This run uses the ASAP7 PDK with modified .lib files. The gates' delay, capacitance and power values were changed, so the results differ from those of the original ASAP7. The other PDK files (.lef, .gds, wire RC) are unchanged.

$ cat src/rtl/s2c_call_arb_if.sv
// Host call channel of s2c_call_arb: call issue towards the host and the host's response strobe.
// master = arbiter side, slave = host side.
interface s2c_call_arb_if #(
   parameter int FNW = 4,
   parameter int DW  = 32
);
   // Handshake: a call transfers on the rising edge where call_valid && call_ready.
   // Until then call_valid stays high and call_id/call_fn stay stable. resp_valid is
   // a single-cycle strobe with no back-pressure; resp_ret/resp_data are valid with it.
   logic           call_valid;
   logic           call_ready;
   logic [31:0]    call_id;
   logic [FNW-1:0] call_fn;
   logic           resp_valid;
   logic [31:0]    resp_ret;
   logic [DW-1:0]  resp_data;

   modport master (
      output call_valid, call_id, call_fn,
      input  call_ready, resp_valid, resp_ret, resp_data
   );

   modport slave (
      input  call_valid, call_id, call_fn,
      output call_ready, resp_valid, resp_ret, resp_data
   );
endinterface

$ cat src/rtl/s2c_call_arb.sv
// Round-robin arbiter serialising N requesters' host calls onto one s2cif call channel.
// Optional response timeout enabled by defining S2C_ARB_TIMEOUT_EN.
module s2c_call_arb #(
   parameter int N           = 4,
   parameter int FNW         = 4,
   parameter int DW          = 32,
   parameter int BASE_ID     = 0,
   parameter int TIMEOUT_CYC = 1024
) (
   input  logic               clk,
   input  logic               rst,
   input  logic [N-1:0]       req,
   input  logic [N*FNW-1:0]   req_fn,
   output logic [N-1:0]       done,
   output logic [31:0]        rsp_ret,
   output logic [DW-1:0]      rsp_data,
   output logic [N-1:0]       ended,
   output logic               busy,
   output logic [1:0]         dbg_state,
   s2c_call_arb_if.master     host
);
   localparam int IW = (N > 1) ? $clog2(N) : 1;

   typedef enum logic [1:0] {
      IDLE  = 2'd0,
      ISSUE = 2'd1,
      WAIT  = 2'd2,
      DONE  = 2'd3
   } state_t;

   state_t         state;
   logic [IW-1:0]  rr;
   logic [IW-1:0]  sel;
   logic [IW-1:0]  pick;
   logic           pick_valid;
   logic [FNW-1:0] pick_fn;
   logic [N-1:0]   elig;

   assign dbg_state = state;

   // Ended requesters are masked out permanently (until reset).
   assign elig = req & ~ended;

   // First eligible index at or after ptr, wrapping; scanned downwards so the
   // smallest offset is the last one written.
   function automatic logic [IW:0] first_eligible(input logic [N-1:0] e,
                                                  input logic [IW-1:0] ptr);
      logic [IW:0] res;
      int          j;
      res = '0;
      for (int i = N - 1; i >= 0; i--) begin
         j = int'(ptr) + i;
         if (j >= N) j = j - N;
         if (e[IW'(j)]) res = {1'b1, IW'(j)};
      end
      return res;
   endfunction

   assign {pick_valid, pick} = first_eligible(elig, rr);

   always_comb begin
      pick_fn = '0;
      for (int k = 0; k < N; k++) begin
         if (pick == IW'(k)) pick_fn = req_fn[k*FNW +: FNW];
      end
   end

`ifdef S2C_ARB_TIMEOUT_EN
   localparam int CW = $clog2(TIMEOUT_CYC + 1);
   logic [CW-1:0] wait_cnt;
`else
   logic unused_timeout_cfg;
   assign unused_timeout_cfg = |TIMEOUT_CYC;
`endif

   always_ff @(posedge clk or posedge rst) begin
      if (rst) begin
         state           <= IDLE;
         rr              <= '0;
         sel             <= '0;
         done            <= '0;
         rsp_ret         <= '0;
         rsp_data        <= '0;
         ended           <= '0;
         busy            <= 1'b0;
         host.call_valid <= 1'b0;
         host.call_id    <= '0;
         host.call_fn    <= '0;
`ifdef S2C_ARB_TIMEOUT_EN
         wait_cnt        <= '0;
`endif
      end else begin
         done <= '0;
         case (state)
            IDLE: begin
               if (pick_valid) begin
                  sel             <= pick;
                  host.call_id    <= 32'(BASE_ID) + 32'(pick);
                  host.call_fn    <= pick_fn;
                  host.call_valid <= 1'b1;
                  busy            <= 1'b1;
                  rr              <= (pick == IW'(N - 1)) ? '0 : pick + IW'(1);
                  state           <= ISSUE;
               end
            end
            ISSUE: begin
               if (host.call_ready) begin
                  host.call_valid <= 1'b0;
                  state           <= WAIT;
`ifdef S2C_ARB_TIMEOUT_EN
                  wait_cnt        <= '0;
`endif
               end
            end
            WAIT: begin
               if (host.resp_valid) begin
                  rsp_ret   <= host.resp_ret;
                  rsp_data  <= host.resp_data;
                  done[sel] <= 1'b1;
                  if (host.resp_ret == 32'd1) ended[sel] <= 1'b1;
                  state     <= DONE;
`ifdef S2C_ARB_TIMEOUT_EN
               end else if (wait_cnt == CW'(TIMEOUT_CYC - 1)) begin
                  // The TIMEOUT_CYC-th WAIT cycle without a response completes the call with ret=2.
                  rsp_ret   <= 32'd2;
                  rsp_data  <= '0;
                  done[sel] <= 1'b1;
                  state     <= DONE;
               end else begin
                  wait_cnt  <= wait_cnt + CW'(1);
`endif
               end
            end
            DONE: begin
               busy  <= 1'b0;
               state <= IDLE;
            end
            default: state <= IDLE;
         endcase
      end
   end

   a_done_onehot: assert property (@(posedge clk) disable iff (rst) $onehot0(done));

   a_busy_state: assert property (@(posedge clk) disable iff (rst) busy == (state != IDLE));

   a_call_hold: assert property (@(posedge clk) disable iff (rst)
      host.call_valid && !host.call_ready |=>
         host.call_valid && $stable(host.call_id) && $stable(host.call_fn));

endmodule

$ cat src/flat_wrapper.sv
// flat-port wrapper written by rule: the top's interface ports become plain ports
module s2c_call_arb_flat 
#(
   parameter int N           = 4,
   parameter int FNW         = 4,
   parameter int DW          = 32,
   parameter int BASE_ID     = 0,
   parameter int TIMEOUT_CYC = 1024
)
  (clk, rst, req, req_fn, done, rsp_ret, rsp_data, ended, busy, dbg_state, host_call_valid, host_call_id, host_call_fn, host_call_ready, host_resp_valid, host_resp_ret, host_resp_data);
  s2c_call_arb_if #(.FNW(FNW), .DW(DW)) host_i ();
  input  logic clk;
  input  logic rst;
  input  logic [N-1:0] req;
  input  logic [N*FNW-1:0] req_fn;
  output logic [N-1:0] done;
  output logic [31:0] rsp_ret;
  output logic [DW-1:0] rsp_data;
  output logic [N-1:0] ended;
  output logic busy;
  output logic [1:0] dbg_state;
  output wire logic [$bits(host_i.call_valid)-1:0] host_call_valid;
  output wire logic [$bits(host_i.call_id)-1:0] host_call_id;
  output wire logic [$bits(host_i.call_fn)-1:0] host_call_fn;
  input wire logic [$bits(host_i.call_ready)-1:0] host_call_ready;
  input wire logic [$bits(host_i.resp_valid)-1:0] host_resp_valid;
  input wire logic [$bits(host_i.resp_ret)-1:0] host_resp_ret;
  input wire logic [$bits(host_i.resp_data)-1:0] host_resp_data;
  assign host_call_valid = host_i.call_valid;
  assign host_call_id = host_i.call_id;
  assign host_call_fn = host_i.call_fn;
  assign host_i.call_ready = host_call_ready;
  assign host_i.resp_valid = host_resp_valid;
  assign host_i.resp_ret = host_resp_ret;
  assign host_i.resp_data = host_resp_data;
  s2c_call_arb #(.N(N), .FNW(FNW), .DW(DW), .BASE_ID(BASE_ID), .TIMEOUT_CYC(TIMEOUT_CYC)) u_core (.clk(clk), .rst(rst), .req(req), .req_fn(req_fn), .done(done), .rsp_ret(rsp_ret), .rsp_data(rsp_data), .ended(ended), .busy(busy), .dbg_state(dbg_state), .host(host_i));
endmodule
$ cat config.mk
export PLATFORM = asap7
export DESIGN_NAME = s2c_call_arb_flat
export DESIGN_NICKNAME = d
export VERILOG_FILES = /design/src/rtl/s2c_call_arb_if.sv /design/src/rtl/s2c_call_arb.sv /design/src/flat_wrapper.sv
export SDC_FILE = /design/constraint.sdc
export NUM_CORES = 1
export LEC_CHECK = 0
export BC_NLDM_LIB_FILES = /design/modified/asap7sc7p5t_AO_RVT_FF_nldm_211120.lib /design/modified/asap7sc7p5t_INVBUF_RVT_FF_nldm_220122.lib /design/modified/asap7sc7p5t_OA_RVT_FF_nldm_211120.lib /design/modified/asap7sc7p5t_SIMPLE_RVT_FF_nldm_211120.lib /design/modified/asap7sc7p5t_SEQ_RVT_FF_nldm_220123.lib
export BUFFER_PORTS_ARGS = -buffer_cell BUFx2_ASAP7_75t_R
export CAP_MARGIN = 20
export CORE_MARGIN = 0.5
export CORE_UTILIZATION = 54
export CORNER = BC
export DETAILED_ROUTE_END_ITERATION = 8
export MAX_ROUTING_LAYER = M5
export PLACE_DENSITY_LB_ADDON = 0.3
export SYNTH_ARGS = -nofsm -noshare
export SYNTH_HDL_FRONTEND = slang
export SYNTH_SLANG_ARGS = --single-unit
$ cat constraint.sdc
# times in ps, capacitances in fF
create_clock -name clk -period 445 [get_ports clk]
set_clock_uncertainty 20 [all_clocks]
set_input_delay 44.5 -clock clk [delete_from_list [all_inputs] [get_ports clk]]
set_output_delay 44.5 -clock clk [all_outputs]
set_load 1 [all_outputs]
$ cat asap7_excerpts/config.mk
# Excerpt of asap7/config.mk
# A value set with ?= is a default, which the design's own settings replace.
export DONT_USE_CELLS          = *x1p*_ASAP7* *xp*_ASAP7*
export DONT_USE_CELLS          += SDF* ICG*
export MIN_ROUTING_LAYER       ?= M2
export MIN_CLK_ROUTING_LAYER   ?= M4
export MAX_ROUTING_LAYER       ?= M7
$ cat asap7_excerpts/tech.lef
# Excerpt of asap7/lef/asap7_tech_1x_201209.lef
LAYER M1
  TYPE ROUTING ;
  DIRECTION VERTICAL ;
  PITCH 0.036 ;
  WIDTH 0.018 ;
END M1
LAYER M2
  TYPE ROUTING ;
  DIRECTION HORIZONTAL ;
  WIDTH 0.018 ;
  PITCH 0.045 0.036 ;
END M2
LAYER M3
  TYPE ROUTING ;
  DIRECTION VERTICAL ;
  PITCH 0.036 ;
  WIDTH 0.018 ;
END M3
LAYER M4
  TYPE ROUTING ;
  DIRECTION HORIZONTAL ;
  PITCH 0.048 ;
  WIDTH 0.024 ;
END M4
LAYER M5
  TYPE ROUTING ;
  DIRECTION VERTICAL ;
  PITCH 0.048 ;
  WIDTH 0.024 ;
END M5
LAYER M6
  TYPE ROUTING ;
  DIRECTION HORIZONTAL ;
  PITCH 0.064 ;
  WIDTH 0.032 ;
END M6
LAYER M7
  TYPE ROUTING ;
  DIRECTION VERTICAL ;
  PITCH 0.064 ;
  WIDTH 0.032 ;
  TYPE ROUTING ;
  DIRECTION VERTICAL ;
END M7
# Excerpt of asap7/lef/asap7sc7p5t_28_R_1x_220121a.lef
SITE asap7sc7p5t
  CLASS CORE ;
  SIZE 0.054 BY 0.270 ;
END asap7sc7p5t
$ cat asap7_excerpts/setRC.tcl
# Excerpt of asap7/setRC.tcl
# Resistance in kohm and capacitance in fF, per um of wire. Final timing uses extracted values instead.
set_layer_rc -layer M2 -resistance 4.62311E-02 -capacitance 1.84542E-01
set_layer_rc -layer M3 -resistance 3.63251E-02 -capacitance 1.53955E-01
set_layer_rc -layer M4 -resistance 2.03083E-02 -capacitance 1.89434E-01
set_layer_rc -layer M5 -resistance 1.93005E-02 -capacitance 1.71593E-01
set_layer_rc -layer M6 -resistance 1.18619E-02 -capacitance 1.76146E-01
set_layer_rc -layer M7 -resistance 1.25311E-02 -capacitance 1.47030E-01
set_wire_rc -signal -resistance 3.23151E-02 -capacitance 1.73323E-01
set_wire_rc -clock -resistance 5.13971E-02 -capacitance 1.44549E-01
$ cat asap7_excerpts/modified/cells.lib
/* modified .lib (not the original values) */
/* Excerpt of the modified library that the flow read. It holds, for a selection of cell families,
   the type with the most instances after synthesis of run 1. Some cells of the worst setup path
   after layout of run 1 are included. Some of that path's arcs have their delay table, with only
   the index points near the path's slews and loads. The other tables are samples, cut to their
   first index points. All files have the units and conditions of the first. Other cells, attributes
   and tables are omitted. */
/* /design/modified/asap7sc7p5t_AO_RVT_FF_nldm_211120.lib (modified) */
library (asap7sc7p5t_AO_RVT_FF_nldm_211120) {
  delay_model : table_lookup;
  capacitive_load_unit (1,ff);
  leakage_power_unit : "1pW";
  time_unit : "1ps";
  voltage_unit : "1V";
  nom_voltage : 0.77;
  lu_table_template (delay_template_7x7_x1) {
    variable_1 : input_net_transition;
    variable_2 : total_output_net_capacitance;
  }
  cell (AO21x1_ASAP7_75t_R) {
    area : 0.08748;
    leakage_power () {
      value : 71.3531;
    }
    pin (Y) {
      direction : output;
      function : "(A1 * A2) + (B)";
      timing () {
        related_pin : "A1";
        timing_sense : positive_unate;
        timing_type : combinational;
        cell_rise (delay_template_7x7_x1) {
          index_1 ("5, 10, 20");
          index_2 ("0.72, 1.44, 2.88");
          values ( \
            "8.73691, 10.3487, 13.2356", \
            "9.35901, 10.9734, 13.8565", \
            "10.389, 12.0329, 14.9467" \
          );
        }
      }
    }
    pin (A1) {
      direction : input;
      capacitance : 0.427806;
    }
    pin (A2) {
      direction : input;
      capacitance : 0.437579;
    }
    pin (B) {
      direction : input;
      capacitance : 0.437779;
    }
  }
}
/* /design/modified/asap7sc7p5t_INVBUF_RVT_FF_nldm_220122.lib (modified) */
library (asap7sc7p5t_INVBUF_RVT_FF_nldm_211120) {
  lu_table_template (delay_template_7x7_x1) {
    variable_1 : input_net_transition;
    variable_2 : total_output_net_capacitance;
  }
  cell (BUFx2_ASAP7_75t_R) {
    area : 0.0729;
    leakage_power () {
      value : 47.8382;
    }
    pin (Y) {
      direction : output;
      function : "A";
    }
    pin (A) {
      direction : input;
      capacitance : 0.427011;
    }
  }
  cell (BUFx3_ASAP7_75t_R) {
    area : 0.08748;
    pin (Y) {
      direction : output;
      function : "A";
      timing () {
        related_pin : "A";
        timing_sense : positive_unate;
        timing_type : combinational;
        cell_rise (delay_template_7x7_x1) {
          index_1 ("160, 320");
          index_2 ("11.52, 23.04, 46.08");
          values ( \
            "52.9511, 66.3573, 93.2213", \
            "62.9021, 76.4585, 103.082" \
          );
        }
      }
    }
    pin (A) {
      direction : input;
      capacitance : 0.5132;
    }
  }
  cell (INVx1_ASAP7_75t_R) {
    area : 0.04374;
    leakage_power () {
      value : 32.9424;
    }
    pin (Y) {
      direction : output;
      function : "!A";
      timing () {
        related_pin : "A";
        timing_sense : negative_unate;
        timing_type : combinational;
        cell_rise (delay_template_7x7_x1) {
          index_1 ("5, 10, 20");
          index_2 ("0.72, 1.44");
          values ( \
            "3.4492, 4.76071", \
            "4.43076, 5.87751", \
            "5.81985, 7.74158" \
          );
        }
      }
    }
    pin (A) {
      direction : input;
      capacitance : 0.615344;
    }
  }
}
/* /design/modified/asap7sc7p5t_OA_RVT_FF_nldm_211120.lib (modified) */
library (asap7sc7p5t_OA_RVT_FF_nldm_211120) {
  lu_table_template (delay_template_7x7_x1) {
    variable_1 : input_net_transition;
    variable_2 : total_output_net_capacitance;
  }
  power_lut_template (power_template_7x7_x1) {
    variable_1 : input_transition_time;
    variable_2 : total_output_net_capacitance;
  }
  cell (OA21x2_ASAP7_75t_R) {
    area : 0.10206;
    leakage_power () {
      value : 100.634;
    }
    pin (Y) {
      direction : output;
      function : "(A1 * B) + (A2 * B)";
      timing () {
        related_pin : "A2";
        timing_sense : positive_unate;
        timing_type : combinational;
        cell_rise (delay_template_7x7_x1) {
          index_1 ("20, 40, 80");
          index_2 ("1.44, 2.88");
          values ( \
            "18.7392, 21.1957", \
            "22.3571, 24.8777", \
            "27.1492, 29.7115" \
          );
        }
      }
      internal_power () {
        related_pin : "B";
        when : "(!A1 * A2)";
        rise_power (power_template_7x7_x1) {
          index_1 ("5, 10, 20");
          index_2 ("1.44, 2.88, 5.76");
          values ( \
            "0.148137, 0.154992, 0.162632", \
            "0.144112, 0.150512, 0.158558", \
            "0.140867, 0.145447, 0.148268" \
          );
        }
      }
    }
    pin (A1) {
      direction : input;
      capacitance : 0.494686;
    }
    pin (A2) {
      direction : input;
      capacitance : 0.518792;
    }
    pin (B) {
      direction : input;
      capacitance : 0.509057;
    }
  }
}
/* /design/modified/asap7sc7p5t_SIMPLE_RVT_FF_nldm_211120.lib (modified) */
library (asap7sc7p5t_SIMPLE_RVT_FF_nldm_250407) {
  lu_table_template (delay_template_7x7) {
    variable_1 : input_net_transition;
    variable_2 : total_output_net_capacitance;
  }
  power_lut_template (power_template_7x7) {
    variable_1 : input_transition_time;
    variable_2 : total_output_net_capacitance;
  }
  cell (AND3x1_ASAP7_75t_R) {
    area : 0.08748;
    cell_leakage_power : 54.1651;
    leakage_power () {
      value : 54.1651;
    }
    pin (Y) {
      direction : output;
      function : "(A * B * C)";
      timing () {
        related_pin : "A";
        timing_sense : positive_unate;
        timing_type : combinational;
        cell_rise (delay_template_7x7) {
          index_1 ("20, 40, 80");
          index_2 ("23.04, 46.08");
          values ( \
            "86.8282, 151.953", \
            "90.9165, 156.051", \
            "96.4489, 161.563" \
          );
        }
      }
    }
    pin (A) {
      direction : input;
      capacitance : 0.54879;
    }
    pin (B) {
      direction : input;
      capacitance : 0.514455;
    }
    pin (C) {
      direction : input;
      capacitance : 0.54215;
    }
  }
  cell (NAND2x1_ASAP7_75t_R) {
    area : 0.08748;
    cell_leakage_power : 45.2741;
    leakage_power () {
      value : 45.2741;
    }
    pin (Y) {
      direction : output;
      function : "(!A) + (!B)";
      timing () {
        related_pin : "A";
        timing_sense : negative_unate;
        timing_type : combinational;
        cell_rise (delay_template_7x7) {
          index_1 ("5, 10, 20");
          index_2 ("0.72, 1.44, 2.88");
          values ( \
            "7.28964, 9.17177, 12.8303", \
            "8.83034, 10.7237, 14.4072", \
            "11.5566, 13.8094, 17.6382" \
          );
        }
      }
    }
    pin (A) {
      direction : input;
      capacitance : 1.01424;
    }
    pin (B) {
      direction : input;
      capacitance : 1.01572;
    }
  }
  cell (NOR2x1_ASAP7_75t_R) {
    area : 0.08748;
    cell_leakage_power : 41.7443;
    leakage_power () {
      value : 41.7443;
    }
    pin (Y) {
      direction : output;
      function : "(!A * !B)";
      timing () {
        related_pin : "A";
        timing_sense : negative_unate;
        timing_type : combinational;
        cell_rise (delay_template_7x7) {
          index_1 ("5, 10");
          index_2 ("0.72, 1.44");
          values ( \
            "7.61952, 9.74092", \
            "8.98815, 11.1773" \
          );
        }
      }
    }
    pin (A) {
      direction : input;
      capacitance : 0.762608;
    }
    pin (B) {
      direction : input;
      capacitance : 0.772933;
    }
  }
  cell (OR2x2_ASAP7_75t_R) {
    area : 0.08748;
    cell_leakage_power : 64.0794;
    leakage_power () {
      value : 64.0794;
    }
    pin (Y) {
      direction : output;
      function : "(A) + (B)";
      timing () {
        related_pin : "A";
        timing_sense : positive_unate;
        timing_type : combinational;
        cell_rise (delay_template_7x7) {
          index_1 ("5, 10");
          index_2 ("1.44, 2.88");
          values ( \
            "10.1414, 11.8137", \
            "11.2495, 12.9175" \
          );
        }
      }
      internal_power () {
        related_pin : "B";
        rise_power (power_template_7x7) {
          index_1 ("5, 10, 20");
          index_2 ("1.44, 2.88");
          values ( \
            "0.316277, 0.331804", \
            "0.307184, 0.321921", \
            "0.295425, 0.305328" \
          );
        }
      }
    }
    pin (A) {
      direction : input;
      capacitance : 0.574119;
    }
    pin (B) {
      direction : input;
      capacitance : 0.572042;
    }
  }
  cell (TIEHIx1_ASAP7_75t_R) {
    area : 0.04374;
    cell_leakage_power : 1.02052;
    leakage_power () {
      value : 1.02052;
    }
    pin (H) {
      direction : output;
      function : "1";
    }
  }
  cell (XNOR2x2_ASAP7_75t_R) {
    area : 0.16038;
    cell_leakage_power : 106.512;
    leakage_power () {
      value : 106.512;
    }
    pin (Y) {
      direction : output;
      function : "(A * B) + (!A * !B)";
      timing () {
        related_pin : "A";
        timing_sense : non_unate;
        timing_type : combinational;
        cell_rise (delay_template_7x7) {
          index_1 ("5, 10");
          index_2 ("1.44, 2.88");
          values ( \
            "16.5882, 18.4022", \
            "17.5126, 19.3308" \
          );
        }
      }
    }
    pin (A) {
      direction : input;
      capacitance : 0.800858;
    }
    pin (B) {
      direction : input;
      capacitance : 0.750612;
    }
  }
}
/* /design/modified/asap7sc7p5t_SEQ_RVT_FF_nldm_220123.lib (modified) */
library (asap7sc7p5t_SEQ_RVT_FF_nldm_220123) {
  lu_table_template (delay_template_7x7) {
    variable_1 : input_net_transition;
    variable_2 : total_output_net_capacitance;
  }
  power_lut_template (passive_power_template_7x1) {
    variable_1 : input_transition_time;
  }
  cell (DFFASRHQNx1_ASAP7_75t_R) {
    area : 0.37908;
    leakage_power () {
      value : 202.111;
    }
    pin (QN) {
      direction : output;
      function : "IQN";
      timing () {
        related_pin : "CLK";
        timing_sense : non_unate;
        timing_type : rising_edge;
        cell_rise (delay_template_7x7) {
          index_1 ("20, 40");
          index_2 ("2.88, 5.76, 11.52, 23.04");
          values ( \
            "53.0682, 63.2311, 80.5496, 112.804", \
            "57.1929, 67.3551, 84.6665, 116.941" \
          );
        }
      }
    }
    pin (CLK) {
      direction : input;
      capacitance : 0.362269;
      internal_power () {
        when : "(!D * !RESETN * !SETN * !QN)";
        rise_power (passive_power_template_7x1) {
          index_1 ("5, 10, 20");
          values ( \
            "0.32112, 0.316474, 0.311973" \
          );
        }
      }
    }
    pin (D) {
      direction : input;
      capacitance : 0.448869;
    }
    pin (RESETN) {
      direction : input;
      capacitance : 0.578094;
    }
    pin (SETN) {
      direction : input;
      capacitance : 0.838411;
    }
    ff (IQN,IQNN) {
      clear : "!SETN";
      clocked_on : "CLK";
      next_state : "!D";
      preset : "!RESETN";
    }
  }
}
Results with the modified .lib:
# Word level (Yosys, flattened, before mapping)

Cells that the tools add are included.

Input bits: 88
Output and inout bits: 112
Logic and storage cells: 89
Register bits: 84

Add/sub/neg operators: 8
Multiplexer cells: 37
Reductions and logical operators: 11
$lt $le $gt $ge: 10
Equality and inequality tests: 10
Bitwise operators: 3

Operator list:

| kind                  | number |
|---|---|
| $eq A32 B1 Y1 const B | 1 |
| $mux W4               | 6 |
| $lt A2 B4 Y1 const B  | 4 |
| $mux W2               | 8 |
| $mux W3               | 4 |
| $mux W1               | 11 |
| $ge A3 B3 Y1 const B  | 3 |
| $reduce_and A3 Y1     | 3 |
| $bmux W1 S2           | 4 |
| $eq A2 B2 Y1 const B  | 4 |
| $pmux W2 S4           | 1 |
| $sub A2 B1 Y2 const B | 4 |
| $add A2 B2 Y3 const B | 2 |
| $reduce_and A2 Y1     | 3 |
| $and A4 B4 Y4         | 1 |
| $eq A2 B1 Y1 const B  | 2 |
| $logic_not A2 Y1      | 2 |
| $ne A2 B2 Y1 const B  | 2 |
| $not A4 Y4            | 1 |
| $or A4 B4 Y4          | 1 |
| $pmux W1 S2           | 2 |
| $reduce_bool A2 Y1    | 2 |
| $add A2 B1 Y3 const B | 1 |
| $ge A2 B3 Y1 const B  | 1 |
| 6 further kinds       | 6 |

# Depth between registers and ports, before layout

Gate-level depths: netlist of run 1.

Word-level depth: 15
Mapped depth: 9
Gate-level depth less buffers: 6

# Least setup slack after synthesis of run 1

No wires, ideal clock.

Path kind: reg2reg
Start: register u_core.ended[1]
End: register, netlist name u_core.host.call_fn[0]
Cell stages (with the launch flop): 9
Path buffers: 2
Data required time: 419.9 ps
Arrival time: 205.3 ps
Library setup time: 5.1 ps
Slack: 214.6 ps
Period minus slack after synthesis: 230.4 ps
Cell sequence: DFFASRHQNx1 -> AND2x4 -> OR4x1 -> AO21x1 -> OA211x2 -> BUFx6f -> OR4x1 -> OA211x2 -> BUFx6f

Cells in the longest elaborated chain, start to end: 14
Elaborated cells between the ends (all ways): 27
Classes of those cells: eq/ne: 3; mux: 20; bitwise: 2; reduce/logical: 2

Ends and longest elaborated chain:

| element                                     | RTL line            | RTL |
|---|---|---|
| start: declaration                          | s2c_call_arb.sv:17  | `output logic [N-1:0] ended,` |
| start signal: assignment                    | s2c_call_arb.sv:84  | `ended <= '0;` |
| start signal: indexed assignment            | s2c_call_arb.sv:120 | `if (host.resp_ret == 32'd1) ended[sel] <= 1'b1;` |
| $not A4 Y4 (*)                              | s2c_call_arb.sv:42  | `assign elig = req & ~ended;` |
| $and A4 B4 Y4 (*)                           | s2c_call_arb.sv:42  |  |
| $bmux W1 S2                                 | s2c_call_arb.sv:54  | `if (e[IW'(j)]) res = {1'b1, IW'(j)};` |
| $mux W1 (not written as such) (2 in series) | s2c_call_arb.sv:54  |  |
| $mux W3 (3 in series)                       | s2c_call_arb.sv:54  |  |
| $mux W3 (*)                                 | s2c_call_arb.sv:54  |  |
| $logic_not A2 Y1                            | s2c_call_arb.sv:64  | `if (pick == IW'(k)) pick_fn = req_fn[k*FNW +: FNW];` |
| $mux W4 (4 in series)                       | s2c_call_arb.sv:64  |  |

Mark *: on every way between the ends. The rest lies on a longest branch, timed or not. The select of a mux whose other input is x is not followed.
A chain may end at the register's enable or synchronous reset.

# Worst setup path in the final report of run 1

Start: register u_core.state[0] (netlist: u_core.dbg_state[0])
End: register u_core.rsp_data[2]

Cells in the longest elaborated chain, start to end: 2

Ends and longest elaborated chain:

| element                     | RTL line            | RTL |
|---|---|---|
| start: declaration          | s2c_call_arb.sv:31  | `state_t state;` |
| start signal: assignment    | s2c_call_arb.sv:78  | `state <= IDLE;` |
| start signal: assignment    | s2c_call_arb.sv:103 | `state <= ISSUE;` |
| start signal: assignment    | s2c_call_arb.sv:109 | `state <= WAIT;` |
| $eq A2 B2 Y1                | s2c_call_arb.sv:94  | `case (state)` |
| $reduce_and A2 Y1 (no line) | -                   |  |
| end signal: assignment      | s2c_call_arb.sv:118 | `rsp_data <= host.resp_data;` |
| end: declaration            | s2c_call_arb.sv:16  | `output logic [DW-1:0] rsp_data,` |

Every way passes these cells.

# Use of the excerpt's cells after synthesis of run 1

Instances and area:

| library cell     | number | total area (um^2) |
|---|---|---|
| INVx1            | 94     | 4.112 |
| DFFASRHQNx1      | 84     | 31.843 |
| OA21x2           | 73     | 7.450 |
| OR2x2            | 63     | 5.511 |
| BUFx2            | 49     | 3.572 |
| AND3x1           | 18     | 1.575 |
| AO21x1           | 16     | 1.400 |
| NAND2x1          | 10     | 0.875 |
| NOR2x1           | 4      | 0.350 |
| XNOR2x2          | 1      | 0.160 |
| TIEHIx1          | 1      | 0.044 |
| other types (15) | 58     | 6.809 |
| all cells        | 471    | 63.700 |

# Worst setup path after layout of run 1, arc by arc

Extracted parasitics: loads include the wires, and delays are computed at the effective capacitance, not at the whole load.

Path kind: reg2reg
Clock arrival at the launching flip-flop: 58.5 ps

Arcs:

| library cell | pins      | edges        | wire delay to the input (ps) | slew at the input (ps) | fanout | load (fF) | cell delay (ps) | arrival at the output (ps) |
|---|---|---|---|---|---|---|---|---|
| DFFASRHQNx1  | CLK -> QN | rise -> rise | 0.0                          | 20.1                   | 13     | 7.70      | 68.8            | 127.3 |
| AND3x1       | A -> Y    | rise -> rise | 0.2                          | 59.4                   | 35     | 24.42     | 91.4            | 218.9 |
| BUFx3        | A -> Y    | rise -> rise | 3.1                          | 173.1                  | 33     | 22.05     | 64.6            | 286.7 |
| OA21x2       | A2 -> Y   | rise -> rise | 3.7                          | 68.0                   | 1      | 0.88      | 24.7            | 315.1 |

Arrival time: 315.2 ps
Data required time: 470.4 ps
Slack: 155.2 ps

Results with the modified .lib:
==> results by stage, run 1 <==
Die:
- The floorplan core area is 116.6 sq um.
- The starting density of the core is 0.5461.
- The die is approximately 12 um wide.
- The die is around 12 um tall.
- The area of the die is 140.7 sq um.
- Row generation in the floorplan step produced 40 rows.
- 200 I/O pins were placed.

STA:
- The total count of max-transition violations in the final report is 0.
- The highest achievable clock rate is roughly 3.5 GHz.
- Setup violations remaining at the end of the flow were counted as 0.
- The final total negative setup slack is 0 ps.
- Setup repair after global routing left no endpoint under its margin.
- The clock period minus final worst setup slack is between 200 and 300 ps.
- The final cycle utilization of the critical path is 0.6512.
- The slew at the pin closest to its max-slew limit is around 180 ps.
- Headroom to the max-slew limit came out at 0.4527.
- The number of failing hold endpoints at the final stage came to 0.

Placement:
- The detailed-placement wirelength estimate is between 900 and 1000 um.
- The routability congestion estimate from global placement is around 0.58.
- Input and output buffers added on the ports amount to ~170.

Clock network:
- In this run, CTS created clock tree buffers numbering 9.
- The later-pin clock latency in the skew report is just under 60 ps.
- After clock tree synthesis, the setup repair step added 0 buffers.
- TritonCTS built the clock tree.
- The clock-pin transition on the worst setup and hold timing paths is ~20 ps.
- The root cell of the clock tree is BUFx4.
- The H-tree was split into 3 levels.
- The sink count of the clock tree is 84.
- The maximum buffer depth of the clock tree is 2.

Cells and area:
- Fill cells in the final layout number ~510.
- The area used by sequential logic in the layout is between 30 and 40 sq um.
- The number of nets in the layout is 926.
- Relative to the synthesized area, the layout overhead comes to 41.18%.
- The final antenna diode count is 0.
- Of the cells placed in the final design, the portion with a size suffix greater than 1 is 0.5563.
- The core utilization of the finished layout is 0.7710.
- The total area of multi-input combinational cells is ~23 sq um.

Global routing:
- In the global route stage, overall resource usage came out at 0.1629.
- The number of global-route vias before repair is about 5000.
- The largest net degree at the start of global routing is 39.
- The total grt overflow is 0.
- The global-route wire length before repair is 2221 um.

Flow run:
- The max-cap violation count is 0.

Critical path:
- The largest driver fanout on the critical path is 35.
- The critical path start-end classification is register to register.
- The startpoint kind of the worst setup timing path is a register.
- The endpoint class of the critical path is a register.
- The flop-to-flop setup slack is between 150 and 200 ps.
- Data on the critical path arrives at its endpoint at about 320 ps.
- The worst endpoint required time is 470 ps.

Detailed routing:
- The per-cell routed wire length is approximately 1.7 um.
- The number of nets still failing antenna checks after routing is 0.
- The mean number of vias per cell is 5.957.
- The pre-antenna-repair detailed-routing pass consisted of 4 iterations.
- After detailed routing, the number of remaining DRC violations is 0.
- The total number of vias is around 5500.
- In this run, the number of DRC markers left after iteration 0 of detailed routing was 107.
- The final routed wirelength across all metal layers is approximately 1500 um.

Synthesis:
- Among all flip-flop cells after synthesis, the most frequent one is DFFASRHQNx1.
- The count of different cell masters after synthesis is 26.
- In the synthesized netlist the async set-or-reset flop fraction comes to 1.000.
- The yosys synthesis warning count is 1.
- The cell count after synthesis came out at around 470.
- Yosys attributes the largest share of cell area to DFFASRHQNx1 50%, OA21x2 12%, OR2x2 8.7%.
- The area fraction of the dominant cell type after synthesis is 0.4999.
- The flop and latch count out of synthesis is 84.
- A synthesized cell averages between 0.1 and 0.15 sq um.
- The largest total area in the synthesized netlist belongs to DFFASRHQNx1.
- The share of the yosys chip area belonging to registers is 0.4999.
- The post-synthesis instance area is ~64 sq um.

Power and ir drop:
- The worst-case IR drop observed on VDD is 2.559 mV.
- The static leakage is ~39 nW.
- In this run the power density over the cells is between 3000 and 4000 nW/um^2.

Run status:
- The flow ran to the end, and the final reports show no timing, DRC or antenna violations.

Min path:
- In this run the worst hold path is classified as input pin to register.
final timing paths:
kind / startpoint / end / cells past startpoint
setup / recovery: u_core.dbg_state[0] / u_core.rsp_data[2] / 3
hold / removal: host_resp_data[0] / u_core.rsp_data[0] / 4
setup reg to reg: u_core.dbg_state[0] / u_core.rsp_data[2] / 3
hold reg to reg: u_core.ended[2] / u_core.ended[2] / 1
max in group asynchronous: rst / u_core.rsp_ret[25] / 5
min in group asynchronous: rst / u_core.rsp_data[4] / 4
synth_stat cells (4+ instances only):
library cell  count
BUFx2            49
NAND2x1          10
OR5x1             4
OR4x1            11
OR3x1             5
AO21x1           16
AOI21x1           7
OAI21x1           6
BUFx6f            7
OA211x2           7
DFFASRHQNx1      84
OR2x2            63
INVx1            94
OA21x2           73
AND3x1           18
NOR2x1            4
where the power goes:
part	switching [mW]	internal (mW)	leakage, nW	total, mW
Sequential	0	0.150	8.99	0.150
Clock	0.0791	0.0496	0.672	0.129
Combinational	0.0252	0.0299	29.4	0.0550
routing by layer:
| layer | track usage | vias to the layer above | wire length, um |
|---|---|---|---|
| M1 | - | 2060 | - |
| M2 | 0.2726 | 2868 | 483 |
| M3 | 0.2581 | 439 | 795 |
| M4 | 0.03405 | 131 | 170 |
| M5 | 0.05078 | 0 | 90 |
| M6 | - | 0 | 0 |
| M7 | - | - | 0 |
worst max-delay path: stages, from the launching register on:
cell and delay, ps:
DFFASRHQNx1 69, AND3x1 91, BUFx3 65, OA21x2 25
registers in the layout, indices dropped and copies added (netlist names):
name and count:
u_core.rsp_data 32, u_core.dbg_state 2, u_core.busy 1, u_core.rr 2, u_core.ended 4, u_core.rsp_ret 32
u_core.host.call_valid 1, u_core.host.call_fn 4, u_core.sel 2, u_core.done 4
layout make-up:
cell class	instances	area share
Sequential cell	84	0.3541
Multi-Input combinational cell	233	0.2523
Timing Repair Buffer	302	0.2506
Tie cell	114	0.05545
Inverter	94	0.04572
Tap cell	80	0.02594
Clock buffer	11	0.01184
Clock inverter	5	0.004053
stage by stage:
step / total power, mW / setup slack, ps / cell area (sq um) / hold WS [ps] / instances
detailed placement: 0.1881 / 158.1 / 79.10 / 22.47 / 778
global route: 0.3464 / 148.7 / 89.93 / 0.2280 / 923
global placement: 0.1860 / 161.0 / 78.46 / 22.32 / 776
CTS: 0.3275 / 154.5 / 87.52 / 0.02410 / 890
finish: 0.3342 / 155.2 / 89.93 / 3.330 / 923
floorplan: 0.1725 / 214.6 / 68.60 / 19.35 / 583
repair_timing:
action                                  in CTS  in global routing
resized for setup                            0                  0
hold endpoints to repair                    92                 33
endpoints found under the setup margin       0                  0
hold buffers                                96                 33
kinds of logic (layout without fill, tap and decap cells):
group | Yosys count | in the layout | synth area share
AOI/OAI and AO/OA | 112 | 112 | 0.1817
and+or+nand+nor | 120 | 120 | 0.1719
other | 2 | 114 | 0.001373
buffers and inverters | 152 | 412 | 0.1426
xor gates and xnor gates | 1 | 1 | 0.002518
DFF | 84 | 84 | 0.4999
layout by cell type (no fill, tap or decap):
| master | instances |
|---|---|
| OA211x2 | 7 |
| AND3x1 | 18 |
| BUFx4 | 9 |
| AOI21x1 | 7 |
| XNOR2x2 | 1 |
| OA21x2 | 73 |
| OR3x1 | 5 |
| INVx3 | 3 |
| OR2x2 | 63 |
| NAND2x1 | 10 |
| BUFx2 | 300 |
| NOR2x1 | 4 |
| BUFx16f | 2 |
| INVx1 | 94 |
| AND2x2 | 2 |
| AND2x4 | 3 |
| OA22x2 | 1 |
| AO21x1 | 16 |
| OAI21x1 | 6 |
| AO21x2 | 1 |
| OR4x1 | 11 |
| INVx2 | 1 |
| TIEHIx1 | 84 |
| OR5x1 | 4 |
| DFFASRHQNx1 | 84 |
| AOI22x1 | 1 |
| TIELOx1 | 30 |
| INVx4 | 1 |
| BUFx3 | 2 |
Power figures use the tool's default switching activity.
==> run 2, diff against run 1 <==
--- a/config.mk
+++ b/config.mk
@@ -5,11 +5,12 @@
 export SDC_FILE = /design/constraint.sdc
 export NUM_CORES = 1
 export LEC_CHECK = 0
+export ABC_AREA = 1
 export BC_NLDM_LIB_FILES = /design/modified/asap7sc7p5t_AO_RVT_FF_nldm_211120.lib /design/modified/asap7sc7p5t_INVBUF_RVT_FF_nldm_220122.lib /design/modified/asap7sc7p5t_OA_RVT_FF_nldm_211120.lib /design/modified/asap7sc7p5t_SIMPLE_RVT_FF_nldm_211120.lib /design/modified/asap7sc7p5t_SEQ_RVT_FF_nldm_220123.lib
 export BUFFER_PORTS_ARGS = -buffer_cell BUFx2_ASAP7_75t_R
 export CAP_MARGIN = 20
 export CORE_MARGIN = 0.5
-export CORE_UTILIZATION = 54
+export CORE_UTILIZATION = 46
 export CORNER = BC
 export DETAILED_ROUTE_END_ITERATION = 8
 export MAX_ROUTING_LAYER = M5
==> constraint.sdc (replaced) <==
# times in ps, capacitances in fF
create_clock -name clk -period 260 [get_ports clk]
set_clock_uncertainty 20 [all_clocks]
set_input_delay 26 -clock clk [delete_from_list [all_inputs] [get_ports clk]]
set_output_delay 26 -clock clk [all_outputs]
set_load 1 [all_outputs]
Results with the modified .lib:
==> run 2 against run 1 <==
  * First-iteration DRC count increased by 16%
  * Via count increased by 13%
  * Worst hold slack got worse by 2.2 ps
  * Cell area increased by 15%
  * Routed wire length increased by 13%
  * Fmax increased by 17%
  * Critical path depth increased by 9
  * Count of clock-buffer cells in the layout increased by 3
  * Die area increased by 18%
  * Critical path type unchanged
==> results by stage, run 2 <==
Critical path:
- The endpoint class of the critical path is a register.
- For the worst setup path, the data required time is between 200 and 300 ps.
- The critical path's largest stage delay is 79 ps.
- Traced cell by cell, the critical path runs through INVx1 -> AOI21x1 -> INVx1 -> AOI21x1 -> NOR2x1 -> AOI211x1 -> INVx2 -> AOI21x1 -> NAND2x1 -> BUFx2 -> AOI21x1 -> OR2x2.
- By startpoint and endpoint, the worst setup path is classified as register to register.
- By instance count, the cell type seen most on the critical path is AOI21x1.
- The startpoint kind of the worst setup timing path is a register.
- Along the worst path, the maximum fanout reaches 12.
- The critical path's slowest cell is DFFASRHQNx1.
- The arrival time at the worst endpoint is 274 ps.

Die:
- The I/O pin count is 200.
- The area of the die is between 150 and 200 sq um.
- The initial utilization of the core area, before any placement, comes to 0.4737.
- The core region is around 140 sq um.
- In this run the core area contains 43 standard-cell rows.
- The die span in x is roughly 13 um.
- Measured along the y axis, the die boundary spans about 13 um.

Synthesis:
- The yosys synthesis warning count is 1.
- The flop and latch count out of synthesis is 84.
- The netlist uses 29 different library cells.
- In the synthesized netlist the dominant register cell turns out to be DFFASRHQNx1.
- The cell type with the largest total area after synthesis is DFFASRHQNx1.
- The post-synthesis instance area is 65.04 sq um.
- The share of synthesized area in the top cell type comes to 0.4896.
- After synthesis, the cell types taking the most area are DFFASRHQNx1 49%, NOR2x1 11%, AO21x1 9.1%.
- The most common cell in the netlist is INVx1.
- For this run, the register share of the synthesized area comes to 0.4896.
- Sorting the synthesized cells by how often they occur yields 125 x INVx1, 84 x DFFASRHQNx1, 79 x NOR2x1.
- In the synthesized netlist the async set-or-reset flop fraction comes to 1.000.
- The number of instances in the synthesized netlist is approximately 510.
- A synthesized cell averages between 0.1 and 0.15 sq um.

Power and ir drop:
- The maximum ir drop on the vdd rail is between 9 and 10 mV.
- The share of total power dissipated in combinational logic is 0.550.
- The static leakage is between 30 and 40 nW.
- The clock network power share is 0.104.
- Of the total power, registers draw 0.346.
- The power spent charging and discharging nets is approximately 970 uW.
- The switching fraction of total power is 0.3698.
- The power density normalized to cell area is 25390 nW/um^2.
- The internal power of the cells totals ~1.6 mW.

Cells and area:
- The share of post-route cells with drive strength above 1 is 0.4709.
- The count of fill cells added during filler insertion is slightly below 600.
- Leaving out fill and tap cells, the most frequent cell in the layout is BUFx2.
- The total area of multi-input combinational cells is 23.49 sq um.
- In the layout the commonest cells are 440 x BUFx2, 125 x INVx1, 84 x DFFASRHQNx1, 84 x TIEHIx1, 79 x NOR2x1.
- The layout overhead on the synthesized area is 58.51%.
- The net count of the finished layout is 1113.
- In the final layout, the registers with the most flip-flops are u_core.rsp_data (32), u_core.rsp_ret (32).
- The cell area after layout is slightly above 100 sq um.
- The final antenna diode count is 0.
- The area used by sequential logic in the layout is around 32 sq um.

STA:
- Headroom to the max-slew limit came out at 0.7443.
- Setup violations remaining at the end of the flow were counted as 0.
- The total count of max-transition violations in the final report came to 0.
- Summed over all failing endpoints, the final setup total negative slack is 0 ps.
- The slew at the pin closest to its max-slew limit is just over 80 ps.
- Of the available clock period, the critical path in the final layout requires 0.9495.
- The clock period minus final worst setup slack is roughly 250 ps.
- Setup repair after global routing left no endpoint under its margin.
- Timing would allow up to just over 4 GHz.
- The number of failing hold endpoints at the final stage is 0.

Placement:
- The routability congestion estimate from global placement is 0.6149.
- The cell area reported after detailed placement is 81.63 sq um.
- Once detailed placement completed, the half-perimeter wirelength came to 1044 um.
- In this run the tool buffered the top-level ports with ~170 buffer cells.

Detailed routing:
- The mean number of vias per cell is around 5.6.
- The final routed wirelength across all metal layers is 1736 um.
- The detailed-router iteration count before antenna repair is 3.
- The detail route stage leaves a number of antenna-violating nets equal to 0.
- The total number of vias is slightly above 6000.
- The first routing iteration left about 120 violations.
- In the routed design, unresolved DRC markers number 0.
- Dividing the detail-routed wire length by the instance count gives 1.556 um.

Clock network:
- The post-CTS repair timing setup buffer count is 0.
- The maximum buffer depth of the clock tree is 2.
- The later-pin clock latency in the skew report is slightly below 60 ps.
- The number of levels in the clock H-tree is 3.
- The tree built by TritonCTS fans out to 84 sinks.
- TritonCTS built the clock tree.
- The clock-pin transition on the worst setup and hold timing paths is roughly 20 ps.
- The CTS buffer count is 9.
- Clock tree synthesis selected as its root buffer the cell BUFx4.

Run status:
- The run finished with clean final reports.

Flow run:
- The max-cap violation count is 0.

Global routing:
- In the global route stage, overall resource usage came out at 0.1529.
- After global routing the overflow that remains totals 0.
- The largest net degree at the start of global routing is 42.
- The first global-routing pass estimated 2506 um of wire.
- The number of global-route vias before repair is 5701.

Min path:
- The worst hold path class is input pin to async pin.
[run 2: cell count changes in the layout (fill, tap and decap cells not counted), sizes merged, moves of 5 or more]
cell | previous run | this run
OR3 | 5 | 0
INV | 99 | 130
OA211 | 7 | 0
AOI21 | 7 | 28
NOR2 | 4 | 80
AOI211 | 0 | 7
OR4 | 11 | 3
OR2 | 63 | 6
OA21 | 73 | 3
AO21 | 17 | 73
NAND2 | 10 | 25
AND3 | 18 | 3
BUF | 313 | 459
[run 2: cells by family (layout without fill, tap and decap cells)]
group,after synthesis,after routing,synth area share
DFF,84,84,0.4896
AOI/OAI and AO/OA,117,117,0.1847
xor gates and xnor gates,1,1,0.002466
other,2,114,0.001345
buffers and inverters,177,589,0.1479
and+or+nand+nor,125,125,0.1740
[run 2: what timing repair did]
action                    4_1_cts  5_1_grt
hold buffers                  170       99
hold endpoints to repair      101       47
resized for setup               0        0
[run 2: worst paths after layout]
check	start	end	slack [ps]	cells past startpoint
max	u_core.rr[0]	u_core.host.call_fn[0]	13	12
min	rst	u_core.rsp_data[24]	1	5
max reg2reg	u_core.rr[0]	u_core.host.call_fn[0]	13	12
min reg2reg	u_core.rsp_ret[19]	u_core.rsp_ret[19]	20	2
max in group asynchronous	rst	u_core.host.call_fn[3]	193	5
min in group clk	host_resp_data[20]	u_core.rsp_data[20]	3	5
[run 2: final cells by class]
cell class                      instances  area share
Timing Repair Buffer                  445      0.3179
Sequential cell                        84      0.3089
Multi-Input combinational cell        243      0.2278
Inverter                              128     0.05473
Tie cell                              114     0.04837
Tap cell                               86     0.02432
Clock buffer                           14     0.01655
Clock inverter                          2    0.001414
[run 2: worst max-delay path: cells and delay by family (launching register included)]
kind / cells / cell delay [ps]
simple gates: 3 / 30
compound gates: 5 / 57
flops: 1 / 79
buf+inv: 4 / 47
[run 2: power groups by stage]
stage / clock network (mW) / logic, mW / registers (mW)
after CTS: 0.272 / 1.35 / 0.901
after detailed placement: 0 / 1.15 / 0.914
after global routing: 0.289 / 1.52 / 0.919
after floorplan: 0 / 0.892 / 0.872
after global placement: 0 / 1.13 / 0.910
final: 0.271 / 1.44 / 0.907
[run 2: metrics by stage]
stage	worst slack, ps	instances	util	hold slack (ps)	power, mW
after global routing	5.434	1116	0.7509	0.05464	2.725
after global placement	36.58	831	0.5946	18.93	2.036
after floorplan	58.02	618	-	4.316	1.764
after CTS	16.66	1017	0.6983	-36.03	2.527
after detailed placement	34.43	831	0.5946	19.05	2.059
final	13.12	1116	0.7509	1.088	2.618
[run 2: routing by layer]
layer  track usage  wire length, um
M7               -                0
M6               -                0
M5         0.04858               97
M4         0.03150              183
M3          0.2507              918
M2          0.2436              537
==> run 3, diff against run 2 <==
--- a/config.mk
+++ b/config.mk
@@ -15,6 +15,7 @@
 export DETAILED_ROUTE_END_ITERATION = 8
 export MAX_ROUTING_LAYER = M5
 export PLACE_DENSITY_LB_ADDON = 0.3
+export SETUP_SLACK_MARGIN = 30.0
 export SYNTH_ARGS = -nofsm -noshare
 export SYNTH_HDL_FRONTEND = slang
 export SYNTH_SLANG_ARGS = --single-unit
Results with the modified .lib:
==> run 3 against run 2 <==
  * Clock power about the same
  * Core utilization hardly changed
  * First-iteration DRC count decreased by 5.6%
  * Largest power group unchanged
  * Highest routed layer unchanged
==> results by stage, run 3 (synthesized netlist as in run 2, its figures left out) <==
Run status:
- The flow ran to the end, and the final reports show no timing, DRC or antenna violations.

Cells and area:
- The largest registers in the layout are u_core.rsp_data (32), u_core.rsp_ret (32).
- The library cell used most frequently in the layout, excluding fill and tap cells, is BUFx2.
- Compared with the post-synthesis result, the final layout area differs by 58.42%.
- The final antenna diode count is 0.
- Of the cells placed in the final design, the portion with a size suffix greater than 1 is 0.4688.
- The number of nets in the layout is around 1100.
- After the flow finishes, the layout carries non-filler instances totaling between 1000 and 1500.
- Leaving out fill and tap cells, the most frequent cells in the layout are 434 x BUFx2, 125 x INVx1, 84 x DFFASRHQNx1, 84 x TIEHIx1, 79 x NOR2x1.

STA:
- The slew at the pin closest to its max-slew limit is about 64 ps.
- The total count of max-transition violations in the final report came to 0.
- The number of failing hold endpoints at the final stage was 0.
- Setup repair after global routing could not meet its margin everywhere.
- The highest achievable clock rate is 4.468 GHz.
- For the finished layout, the period the worst path requires is between 200 and 250 ps.
- In the finished design, the share of the clock period the worst path needs comes to 0.8608.
- The worst slack on hold paths is ~1.4 ps.
- The count of final setup violators is 0.
- Adding up every negative setup slack in the final design gives 0 ps.
- The max-slew headroom at the worst pin is 0.8012.

Critical path:
- The signal on the critical path passes through INVx1 -> NOR2x2 -> NAND2x1 -> INVx1 -> BUFx6f -> NOR2x1 -> AO21x1.
- The largest single stage delay on the critical path is roughly 55 ps.
- The critical path contains buffers and inverters numbering 3 combined.
- The family with the most delay on the worst path is buffers and inverters.
- Of all nets on the critical path, the largest fanout is 26.
- The worst endpoint required time is around 290 ps.
- The largest individual stage delay along the critical path comes from the cell DFFASRHQNx1.
- The critical path start-end classification is register to register.
- Data on the critical path arrives at its endpoint at around 250 ps.
- The most frequent cell on the critical path is INVx1.
- The startpoint kind of the worst setup timing path is a register.
- The endpoint class of the critical path is a register.

Clock network:
- The clock drives 84 sinks.
- The root cell of the clock tree is BUFx4.
- The number of levels in the clock H-tree is 3.
- The TritonCTS clock tree is built.
- The CTS buffer count is 9.
- The maximum buffer depth of the clock tree is 2.
- The clock-pin transition on the worst setup and hold timing paths is about 20 ps.
- The later pin in the worst-skew pair is clocked with a latency of ~60 ps.

Detailed routing:
- For this block, the via count after detailed routing is 6397.
- The initial DRC count is 117.
- The detailed-router iteration count before antenna repair is 4.
- Wires add up to approximately 1800 um.
- The number of remaining DRC errors is 0.
- The per-cell routed wire length is roughly 1.7 um.
- The number of nets still failing antenna checks after routing is 0.
- Using the TritonRoute via totals, the vias-per-cell ratio works out to approximately 5.8.

Global routing:
- The total grt overflow is 0.
- Entering global routing, the biggest net connects between 40 and 50 pins.
- The number of global-route vias before repair is between 5000 and 6000.
- The overall routing resource usage is 0.1499.
- The global-route wire length before repair is 2469 um.

Power and ir drop:
- The static leakage is approximately 36 nW.
- Dividing total power by cell area gives a power density of ~24000 nW/um^2.
- Across the VDD grid, the largest voltage drop is around 9.3 mV.

Die:
- The overall die height is ~13 um.
- The core region is around 140 sq um.
- For this configuration, the core starts out at a cell density of 0.4737.
- In this run the count of I/O pins placed on the die edge is 200.
- The area of the die is 166.2 sq um.
- The die span in x is around 13 um.
- After floorplanning, the core was divided into 43 placement rows.

Flow run:
- Across the run, the number of max-cap violations was 0.

Placement:
- The wire-length estimate of the detail-placed layout is 1044 um.
- Input and output buffers added on the ports amount to about 170.
- The routability congestion estimate from global placement is approximately 0.6.
- The number of placed cells counting well taps is 831.

Min path:
- The worst hold path class is input pin to register.
[run 3: cell types whose count changed in the layout (fill, tap and decap cells not counted)]
cell,delta
BUFx4f,+1
BUFx2,-6
BUFx12f,+1
[run 3: final cells by class]
class                   instances  area, sq um
clock inverters                 2       0.1458
inverters                     128        5.642
repair buffers                441        32.72
multi-input cells             243        23.49
fillers                       575        34.26
flip-flops and latches         84        31.84
well taps                      86        2.508
clock buffers                  14        1.706
tie cells                     114        4.986
[run 3: final timing paths]
path | start | depth (start not counted) | to | slack (ps)
setup reg to reg | u_core.dbg_state[0] | 7 | u_core.rsp_data[23] | 36
setup / recovery | u_core.dbg_state[0] | 7 | u_core.rsp_data[23] | 36
max in group asynchronous | rst | 5 | u_core.host.call_fn[2] | 193
hold reg to reg | u_core.rsp_ret[19] | 2 | u_core.rsp_ret[19] | 20
min in group asynchronous | rst | 5 | u_core.rsp_data[24] | 3
hold / removal | req[2] | 8 | u_core.sel[1] | 1
[run 3: routing by layer]
metal,vias up,wire [um],global-route usage
M1,2407,-,-
M6,0,0,-
M4,116,204,0.02762
M2,3337,564,0.2466
M7,-,0,-
M5,0,88,0.04327
M3,537,990,0.2454
[run 3: report_power, final]
| group | total [mW] | internal (mW) | leakage [nW] | switching (mW) |
|---|---|---|---|---|
| logic | 1.31 | 0.637 | 24.7 | 0.669 |
| registers | 0.898 | 0.752 | 10.1 | 0.146 |
| clock network | 0.269 | 0.139 | 0.858 | 0.130 |
[run 3: tightest hold or removal path: stages]
cell and delay [ps]:
BUFx2 16, AOI21x1 6, AOI21x1 7, AOI22x1 6
OAI21x1 5, AOI21x1 13, INVx1 6, AO21x2 11
[run 3: through the flow]
step | util | instance area, sq um | total power, mW | setup WS, ps
after floorplan | - | 69.94 | 1.764 | 58.02
after global placement | 0.5946 | 81.63 | 2.036 | 36.58
after detailed placement | 0.5946 | 81.63 | 2.059 | 34.43
after CTS | 0.6983 | 95.88 | 2.390 | 30.82
after global routing | 0.7505 | 103.0 | 2.571 | 29.42
final | 0.7505 | 103.0 | 2.473 | 36.19
[run 3: what timing repair did]
| action | CTS | global route |
|---|---|---|
| hold endpoints to repair | 101 | 51 |
| endpoints found under the setup margin | 0 | 18 |
| resized for setup | 0 | 2 |
| hold buffers | 170 | 93 |
| setup buffers | 0 | 2 |
